**config.mk**
```make
export PLATFORM = ihp-sg13g2
export DESIGN_NAME = tx_flat
export DESIGN_NICKNAME = d
export VERILOG_FILES = /design/src/rtl/tx_pkg.sv /design/src/rtl/tx_if.sv /design/src/rtl/tx.sv /design/src/flat_wrapper.sv
export SDC_FILE = /design/constraint.sdc
export NUM_CORES = 1
export LEC_CHECK = 0
export BUFFER_PORTS_ARGS = -buffer_cell sg13g2_buf_2
export CORE_AREA = 20 20 83 86
export CTS_BUF_LIST = sg13g2_buf_8 sg13g2_buf_16
export CTS_CLUSTER_SIZE = 7
export DETAILED_ROUTE_END_ITERATION = 16
export DIE_AREA = 0 0 103 106
export PLACE_DENSITY = 0.56
export SYNTH_ARGS = -nofsm -noshare
export SYNTH_HDL_FRONTEND = slang
export SYNTH_SLANG_ARGS = --single-unit
```
**constraint.sdc**
```tcl
create_clock -name i_clk -period 0.8 [get_ports i_clk]
set_input_delay 0.04 -clock i_clk [delete_from_list [all_inputs] [get_ports i_clk]]
set_output_delay 0.04 -clock i_clk [all_outputs]
set_load 0.05 [all_outputs]
```
**src/rtl/tx_pkg.sv**
```systemverilog
// Shared router definitions for the output-port stage: flit layout, packet length
// and the two-phase link handshake convention.
package tx_pkg;

  typedef enum logic [1:0] {
    StIdle,
    StLoad,
    StWaitAck,
    StDone
  } tx_state_e;

  // Head flag lives in the flit MSB.
  function automatic int unsigned head_bit(input int unsigned size);
    return size - 1;
  endfunction

  function automatic int unsigned flits(input int unsigned buff_bits);
    return 32'd1 << buff_bits;
  endfunction

  // Two-phase link: a flit is accepted once ack has caught up with req.
  function automatic logic hs_accepted(input logic req, input logic ack);
    return req == ack;
  endfunction

endpackage

```
**src/rtl/tx_if.sv**
```systemverilog
// Switch grant, input-buffer read port and outgoing two-phase link of the tx stage.
interface tx_if #(
  parameter int unsigned SIZE      = 8,
  parameter int unsigned BUFF_BITS = 3
);
  logic                 send;
  logic                 done;
  logic [BUFF_BITS-1:0] buf_addr;
  logic [SIZE-1:0]      buf_data;
  logic                 ch_req;
  logic [SIZE-1:0]      ch_flit;
  logic                 ch_ack;

  modport master (
    input  send, buf_data, ch_ack,
    output done, buf_addr, ch_req, ch_flit
  );

  modport slave (
    output send, buf_data, ch_ack,
    input  done, buf_addr, ch_req, ch_flit
  );
endinterface

```
**src/rtl/tx.sv**
```systemverilog
// Router output-port stage: reads a granted packet flit by flit, serialises it over a
// two-phase req/ack link and answers the switch grant with a four-phase done.
module tx
  import tx_pkg::*;
#(
  parameter int          ID        = 0,
  parameter              MOD_NAME  = "TX",
  parameter int unsigned SIZE      = 8,
  parameter int unsigned BUFF_BITS = 3
) (
  input logic  i_clk,
  input logic  i_reset,
  tx_if.master io_bus
);

  localparam logic [BUFF_BITS-1:0] LastIdx = BUFF_BITS'(flits(BUFF_BITS) - 1);

  if (SIZE < 2 || BUFF_BITS < 1) begin : g_param_check
    $error("%s%0d: SIZE must hold a head bit plus payload, BUFF_BITS must be >= 1",
           MOD_NAME, ID);
  end

  tx_state_e            r_state, w_state;
  logic                 r_done, w_done;
  logic                 r_req, w_req;
  logic [SIZE-1:0]      r_flit, w_flit;
  // One register serves as both flit counter and buffer address.
  logic [BUFF_BITS-1:0] r_cnt, w_cnt;
  logic                 w_acked;

  assign w_acked = hs_accepted(r_req, io_bus.ch_ack);

  always_comb begin
    w_state = r_state;
    w_done  = r_done;
    w_req   = r_req;
    w_flit  = r_flit;
    w_cnt   = r_cnt;
    unique case (r_state)
      StIdle: begin
        if (io_bus.send) begin
          w_cnt   = '0;
          w_state = StLoad;
        end
      end
      StLoad: begin
        // buf_data is sampled only here; the link holds this copy until acked.
        w_flit  = io_bus.buf_data;
        w_req   = ~r_req;
        w_state = StWaitAck;
      end
      StWaitAck: begin
        if (w_acked) begin
          if (r_cnt == LastIdx) begin
            w_done  = 1'b1;
            w_state = StDone;
          end else begin
            w_cnt   = r_cnt + BUFF_BITS'(1);
            w_state = StLoad;
          end
        end
      end
      StDone: begin
        if (!io_bus.send) begin
          w_done  = 1'b0;
          w_state = StIdle;
        end
      end
      default: w_state = StIdle;
    endcase
  end

  always_ff @(posedge i_clk) begin
    if (!i_reset) begin
      r_state <= StIdle;
      r_done  <= 1'b0;
      r_req   <= 1'b0;
      r_flit  <= '0;
      r_cnt   <= '0;
    end else begin
      r_state <= w_state;
      r_done  <= w_done;
      r_req   <= w_req;
      r_flit  <= w_flit;
      r_cnt   <= w_cnt;
    end
  end

  assign io_bus.done     = r_done;
  assign io_bus.ch_req   = r_req;
  assign io_bus.ch_flit  = r_flit;
  assign io_bus.buf_addr = r_cnt;

endmodule

```
**src/flat_wrapper.sv**
```systemverilog
// flat-port wrapper written by rule: the top's interface ports become plain ports
module tx_flat import tx_pkg::*;
#(
  parameter int          ID        = 0,
  parameter              MOD_NAME  = "  ",
  parameter int unsigned SIZE      = 8,
  parameter int unsigned BUFF_BITS = 3
)
  (i_clk, i_reset, io_bus_send, io_bus_buf_data, io_bus_ch_ack, io_bus_done, io_bus_buf_addr, io_bus_ch_req, io_bus_ch_flit);
  tx_if #(.SIZE(SIZE), .BUFF_BITS(BUFF_BITS)) io_bus_i ();
  input logic i_clk;
  input logic i_reset;
  input wire logic [$bits(io_bus_i.send)-1:0] io_bus_send;
  input wire logic [$bits(io_bus_i.buf_data)-1:0] io_bus_buf_data;
  input wire logic [$bits(io_bus_i.ch_ack)-1:0] io_bus_ch_ack;
  output wire logic [$bits(io_bus_i.done)-1:0] io_bus_done;
  output wire logic [$bits(io_bus_i.buf_addr)-1:0] io_bus_buf_addr;
  output wire logic [$bits(io_bus_i.ch_req)-1:0] io_bus_ch_req;
  output wire logic [$bits(io_bus_i.ch_flit)-1:0] io_bus_ch_flit;
  assign io_bus_i.send = io_bus_send;
  assign io_bus_i.buf_data = io_bus_buf_data;
  assign io_bus_i.ch_ack = io_bus_ch_ack;
  assign io_bus_done = io_bus_i.done;
  assign io_bus_buf_addr = io_bus_i.buf_addr;
  assign io_bus_ch_req = io_bus_i.ch_req;
  assign io_bus_ch_flit = io_bus_i.ch_flit;
  tx #(.ID(ID), .MOD_NAME(MOD_NAME), .SIZE(SIZE), .BUFF_BITS(BUFF_BITS)) u_core (.i_clk(i_clk), .i_reset(i_reset), .io_bus(io_bus_i));
endmodule
```
; After elaboration in Yosys (flattened, before gate mapping)
; Cells that the tools add are included.
[word_totals]
regBits = 15
input_bits = 12
out_inout_bits = 13
word_cells = 36
[classes]
add_sub_neg = 1
eq_ne = 10
muxes = 13
n_bitwise = 1
reduce_logical = 6
[ops]
columns = cell, count
row1 = 3-bit 2-to-1 mux, 3
row2 = 2-bit 2-to-1 mux, 4
row3 = 2-bit one-hot mux with 4 select lines, 1
row4 = 4-bit AND reduction, 2
row5 = 2-bit != test (second input constant), 3
row6 = 3-bit one-hot mux with 2 select lines, 1
row7 = 2-bit == test (second input constant), 2
row8 = 2-bit by 1-bit != test with 1-bit output (second input constant), 2
row9 = 2-bit nonzero test, 2
row10 = 3-bit by 1-bit adder with 3-bit output (second input constant), 1
row11 = 3-bit == test (second input constant), 1
row12 = 1-bit 2-to-1 mux, 3
row13 = 3-bit AND reduction, 1
row14 = 2-bit by 1-bit == test with 1-bit output (second input constant), 1
row15 = 2-bit zero test, 1
row16 = 1-bit one-hot mux with 2 select lines, 1
row17 = 1-bit == test, 1
row18 = 1-bit inverter, 1

; Logic depth before layout (Yosys ltp)
; Gate-level depths: netlist of the first run.
[logic_depth]
word_depth = 4
ltp_mapped = 6
depth_no_buf = 4

; Worst setup path before layout of the first run
; No wires, ideal clock.
[synth_timing]
kind = reg-to-reg
start = reg u_core.r_req (netlist: u_core.io_bus.ch_req)
end = reg u_core.r_done (netlist: u_core.io_bus.done)
setup_time_ns = 0.126
arrival_time_ns = 0.847
t_required_ns = 0.674
path_slack_ns = -0.173
stages_incl_launch_ff = 5
n_path_buf = 0
synth_period_minus_slack_ns = 0.973
path_cell_list = dfrbpq_1 xor2_1 nor3_2 nand3_1 a21oi_1
[synth_via]
elab_chain_len = 3
[synth_lines]
columns = item, line_no
row1 = "start, declared", tx.sv:25  ; logic r_req, w_req;
row2 = "start signal, assigned", tx.sv:83  ; r_req <= w_req;
row3 = 1-bit == test, tx_pkg.sv:23  ; return req == ack;
row4 = 2-bit by 1-bit != test with 1-bit output (no line), -
row5 = 4-bit AND reduction (no line), -
row6 = "end signal, assigned", tx.sv:82  ; r_done <= w_done;
row7 = "end, declared", tx.sv:24  ; logic r_done, w_done;
; Every way passes these cells.
; A chain may end at the register's enable or synchronous reset.

; Final worst setup path of the first run
[layout_timing]
start = reg u_core.r_req (netlist: u_core.io_bus.ch_req)
end = reg u_core.r_cnt[0] (netlist: u_core.io_bus.buf_addr[0])
[layout_via]
elab_chain_len = 3
[layout_lines]
columns = item, line_no
row1 = 1-bit == test, tx_pkg.sv:23
row2 = 2-bit by 1-bit != test with 1-bit output (no line), -
row3 = 4-bit AND reduction (no line), -
row4 = "end signal, assigned", tx.sv:85  ; r_cnt <= w_cnt;
row5 = "end, declared", tx.sv:28  ; logic [BUFF_BITS-1:0] r_cnt, w_cnt;
; Every way passes these cells.

==> results of run 1 <==
## cell families (layout without fill, tap and decap cells)
kind of cell	after synthesis	in the layout	synth area share (%)
xor+xnor	2	2	2.17
other cells	1	15	0.541
compound gates	18	18	12.3
simple gates	38	38	24.2
buf+inv	7	45	5.95
flops	15	15	54.8
## cell type report
cell class	instances	share of cell area [%]
Clock buffer	5	6.35
Tie cell	15	5.86
Inverter	3	0.977
Timing Repair Buffer	35	17.8
Multi-Input combinational cell	58	28.7
Sequential cell	15	39.7
Clock inverter	2	0.586
## where the power goes
| part | internal, W | switching (W) |
|---|---|---|
| clock | 0.000466 | 0.000221 |
| sequential | 0.00107 | 0.0000152 |
| combinational | 0.000103 | 0.000138 |
| total | 0.00164 | 0.000375 |
## routing by layer
layer   GRT usage [%]  up-vias  routed length (um)
Metal1              -      369                   -
Metal2           10.0      268                1580
Metal3           5.00        4                 993
Metal4              0        0                  18
Metal5              0        -                   0
## repair_timing
item	CTS	global route
gates resized for setup	1	5
setup buffers	1	3
pin swaps	4	8
setup endpoints to repair	1	12
## worst min-delay path by stage
stage / slack, ps / endpoint / startpoint / cells after the start
global route: 70 / u_core.io_bus.ch_flit[2] / io_bus_buf_data[2] / 3
detailed placement: 210 / u_core.io_bus.ch_flit[4] / io_bus_buf_data[4] / 3
finish: 70 / u_core.io_bus.ch_flit[4] / io_bus_buf_data[4] / 3
global placement: 210 / u_core.io_bus.ch_flit[4] / io_bus_buf_data[4] / 3
CTS: 70 / u_core.io_bus.ch_flit[0] / io_bus_buf_data[0] / 3
floorplan: 140 / u_core.io_bus.ch_flit[5] / io_bus_buf_data[5] / 2
## critical path, stage by stage, from the launching register on
cell	delay, ps
dfrbpq_2	180
xor2_1	160
buf_1	120
and2_1	100
o21ai_1	60
a21oi_1	60
## registers in the layout (all words and copies together), names as in the netlist
| name | flops |
|---|---|
| u_core.io_bus.buf_addr | 3 |
| u_core.io_bus.ch_req | 1 |
| u_core.io_bus.ch_flit | 8 |
| u_core.r_state | 2 |
| u_core.io_bus.done | 1 |
## per-stage QoR
stage	TNS (ps)	setup WS (ps)
2_1_floorplan	-149	-57.2
3_3_place_gp	0	32.1
3_5_place_dp	-19.6	-19.6
4_1_cts	0	0.714
5_1_grt	-187	-77.9
6_report	-8.81	-8.81
## cell usage after synthesis (all sizes together)
cell type	number	area, sq um
a21oi	12	109
a22oi	1	10.8
and2	2	18.1
buf	4	63.5
dfrbpq	15	735
inv	3	16.3
nand2	11	79.8
nand2b	10	90.7
nand3	3	27.2
nor2	6	47.2
nor2b	2	18.1
nor3	4	43.5
o21ai	5	45.4
tiehi	1	7.26
xnor2	1	14.5
xor2	1	14.5
==> results.md, run 1 <==
* Status: complete, but fails checks
* Failing checks: setup timing
* Setup CP Type: reg2reg
* Filler cell count at 233
* Final WS setup at -8.81 ps
* Reg2reg start: u_core.io_bus.ch_req
* Worst Setup Start Kind: flop
* Tmin final at 809 ps
* DR WL/cell at 19.5 um
* Total gr overflow at 0
* Via count at 641
* Avg Cell Area, Syn at 16.6 sq um
* Worst VDD drop at 6.67 mV
* Worst-skew pair later-pin latency at approximately 140 ps
* Crit path capture: u_core.io_bus.buf_addr[0]
* Most common cell after layout, fill and taps aside: buf_2
* Most frequent cells in the layout: buf_2, tiehi, dfrbpq_1, a21oi_1, nand2_1
* Finished Layout Cells at 133
* Final Skew at roughly 2.5 ps
* Number of distinct library cells after synthesis at 20
* RSZ-0062 raised after global routing: yes
* # DRC at 0
* Core Box Area at approximately 3800 sq um
* Worst r2r dst: u_core.io_bus.buf_addr[0]
* Worst Path Arrival at 820 ps
* Worst reg-to-reg path cell count at 5
* Initial antenna violation count at 0
* Ports at 25
* Fin. Hold Viols at 0
* Seq/Total Area, Yosys at 54.8%
* Hold Path Class: in2reg
* Post-Route WL at between 2000 and 3000 um
* Port Buf Inserts at 24
* Leak at 129 nW
* Hold WS at roughly 70 ps
* Share of post-route cells with drive strength above 1 at about a third
* GRT Util Overall at 3.56%
* Drt pass-1 iters at 4
* Placed inst area at 1670 sq um
* Placed Cells at 122
* Worst EP required at between 800 and 900 ps
* Htree depth at 2
* Number of global-route vias before repair at 658
* Drt via density at 4.82
* Pwr Total at 0.00201 W
* # clock sinks at 15
* First-pass GRT wire length at 3940 um
* Slew Viols, Final at 0
* Std-Cell Rows at 16
* DP HPWL at 2020 um
* Max cap viols at 0
* Yosys warns at 1
* Multi-input logic area at 533 sq um
* PD cells at approximately 1100 nW/um^2
* Post-Layout Inst Area at approximately 1900 sq um
* Gpl congestion at 0.509
* #FFs+latches synth at 15
* Die Area at 10900 sq um
* Syn Std Cell Area at ~1300 sq um
* Die width at just over 100 um
* Worst-path fanout max at 3
* Final ANT Viol Nets at 0
* Worst Max-Slew Pin Slew at 152 ps
* Tapcell Cnt at 0
* Final Net Count at 145
* Rel. slew slack at 93.9%
* Buffer levels on the longest clock path at 2
* Max-fanout violation count at 0
* Num CTS Buffers at 5
* Cells after Synth at between 80 and 90
* Area growth, synth to finish at 38.6%
* Initial DRC count at 22
* Setup violators final at 1
* Final period util at 101%
* R2R setup slack at -9 ps
* Fin util at between 40% and 50%
* Antenna cells at 0
* Initial core utilization at 35.5%
* CP Launch Point: u_core.io_bus.ch_req
* Setup crit end kind: flop
* Largest net degree at the start of global routing at 9
* Fmax at 1240 MHz
* Storage cell area at 738 sq um
* Chip height at 106 um
* Clk root buf: buf_8
* CTS Hold Buffers Added at 0
* TritonCTS clock tree: done
* Worst-path clk slew at 30 ps
(Power assumes the default switching activity.)
==> run 2: changes to the inputs <==
--- a/config.mk
+++ b/config.mk
@@ -11,7 +11,7 @@
 export CTS_CLUSTER_SIZE = 7
 export DETAILED_ROUTE_END_ITERATION = 16
 export DIE_AREA = 0 0 103 106
-export PLACE_DENSITY = 0.56
+export PLACE_DENSITY = 0.54
 export SYNTH_ARGS = -nofsm -noshare
 export SYNTH_HDL_FRONTEND = slang
 export SYNTH_SLANG_ARGS = --single-unit
==> constraint.sdc (replaced) <==
create_clock -name i_clk -period 0.9 [get_ports i_clk]
set_input_delay 0.045 -clock i_clk [delete_from_list [all_inputs] [get_ports i_clk]]
set_output_delay 0.045 -clock i_clk [all_outputs]
set_load 0.05 [all_outputs]
==> results.md, run 2 (synthesis gave the netlist of run 1 again) <==
* Post-Route WL at roughly 2400 um
* Initial core utilization at a little over a third
* Setup violators final at 0
* Number of global-route vias before repair at between 600 and 700
* Worst EP required at 910 ps
* # resized after CTS at 0
* Fin Setup TNS at 0 ps
* Worst Setup Start Kind: flop
* Post-Layout Inst Area at about 1800 sq um
* Largest net degree at the start of global routing at 9
* Ports at 25
* Worst reg-to-reg path cell count at 4
* Drt via density at roughly 4.9
* CTS Hold Buffers Added at 0
* # DRC at 0
* Worst-path fanout max at 5
* Worst Path Arrival at 810 ps
* PD cells at approximately 1000 nW/um^2
* Worst-skew pair later-pin latency at 140 ps
* Core Box Area at approximately 3800 sq um
* Chip height at 106 um
* DP HPWL at 1870 um
* Setup crit end kind: flop
* Hold Path Stages at 3
* Total gr overflow at 0
* Fmax at 1250 MHz
* Die width at 103 um
* Port Buf Inserts at 24
* Tmin final at 802 ps
* Share of post-route cells with drive strength above 1 at 28.1%
* Leak at 131 nW
* Reg2reg start: u_core.io_bus.ch_req
* Placed inst area at 1640 sq um
* Hold path startpoint: io_bus_buf_data[1]
* Filler cell count at 244
* Area growth, synth to finish at 32.5%
* Htree depth at 2
* Final Skew at ~2.1 ps
* Num CTS Buffers at 5
* Drt pass-1 iters at 4
* Hold Path Class: in2reg
* Antenna cells at 0
* Final ANT Viol Nets at 0
* GRT Util Overall at 3.37%
* Worst Max-Slew Pin Slew at between 150 and 200 ps
* Storage cell area at 737 sq um
* Post-CTS Repair Setup Buffers at 0
* Initial antenna violation count at 0
* Hold EP: u_core.io_bus.ch_flit[1]
* R2R setup slack at 100 ps
* Buffer levels on the longest clock path at 2
* Multi-input logic area at 519 sq um
* TritonCTS clock tree: done
* First-pass GRT wire length at 3790 um
* Initial DRC count at 37
* Die Area at 10900 sq um
* Worst-path clk slew at 20 ps
* RSZ-0062 raised after global routing: no
* Worst VDD drop at 5.95 mV
* Std-Cell Rows at 16
* Most frequent cells in the layout: buf_2, tiehi, dfrbpq_1, a21oi_1, nand2_1
* Status: completed
* Final Net Count at 139
* Fin. Hold Viols at 0
* Clk root buf: buf_8
* Setup CP Type: reg2reg
* Slew Viols, Final at 0
* Worst r2r dst: u_core.io_bus.done
* Final period util at 89.1%
* Via count at 629
* # clock sinks at 15
* Rel. slew slack at 92.1%
* Max reg flops at 8
* Most common cell after layout, fill and taps aside: buf_2
* Fin util at 47.1%
* Max cap viols at 0
* Tapcell Cnt at 0
* Gpl congestion at just under 0.5
* DR WL/cell at 18.9 um
* Max-fanout violation count at 0
==> run 2: final cells by class <==
type / instances / share of cell area (%)
clock buffers: 5 / 6.64
clock inverters: 3 / 0.919
inverters: 3 / 0.919
multi-input cells: 58 / 29.2
flip-flops and latches: 15 / 41.5
tie cells: 15 / 6.13
repair buffers: 29 / 14.7
==> run 2: per-stage QoR <==
step                std cells  total power (W)  hold WS, ps  worst slack, ps
floorplan                  95          0.00111          147             36.3
global placement          120          0.00116          214              106
detailed placement        120          0.00116          217             79.3
CTS                       128          0.00179         69.6             69.1
global route              128          0.00183         76.5             1.38
finish                    128          0.00177         74.8             98.4
==> run 2: worst max path at each step <==
stage / startpoint / to / slack [ps] / cells after the start
2_1_floorplan: u_core.io_bus.buf_addr[0] / u_core.io_bus.done / 40 / 4
3_3_place_gp: u_core.io_bus.ch_req / u_core.io_bus.done / 110 / 4
3_5_place_dp: u_core.io_bus.ch_req / u_core.io_bus.done / 80 / 4
4_1_cts: u_core.io_bus.ch_req / u_core.io_bus.done / 70 / 4
5_1_grt: u_core.io_bus.ch_req / u_core.io_bus.done / 1 / 4
6_report: u_core.io_bus.ch_req / u_core.io_bus.done / 100 / 4
==> run 2: layer usage <==
metal,up-vias,global-route usage (%),routed length [um]
Metal5,-,0,0
Metal4,0,0,16
Metal3,4,5.04,970
Metal2,270,9.06,1430
Metal1,355,-,-
==> run 2: worst max-delay path, stage by stage, from the launching register on <==
cell and delay, ps:
dfrbpq_2 190, xor2_1 150, nor3_2 140, nand3_1 120, a21oi_1 80
==> run 2: power by group <==
part	internal [W]	switching, W
sequential	0.000950	0.0000139
combinational	0.0000729	0.000115
clock	0.000418	0.000198
total	0.00144	0.000327
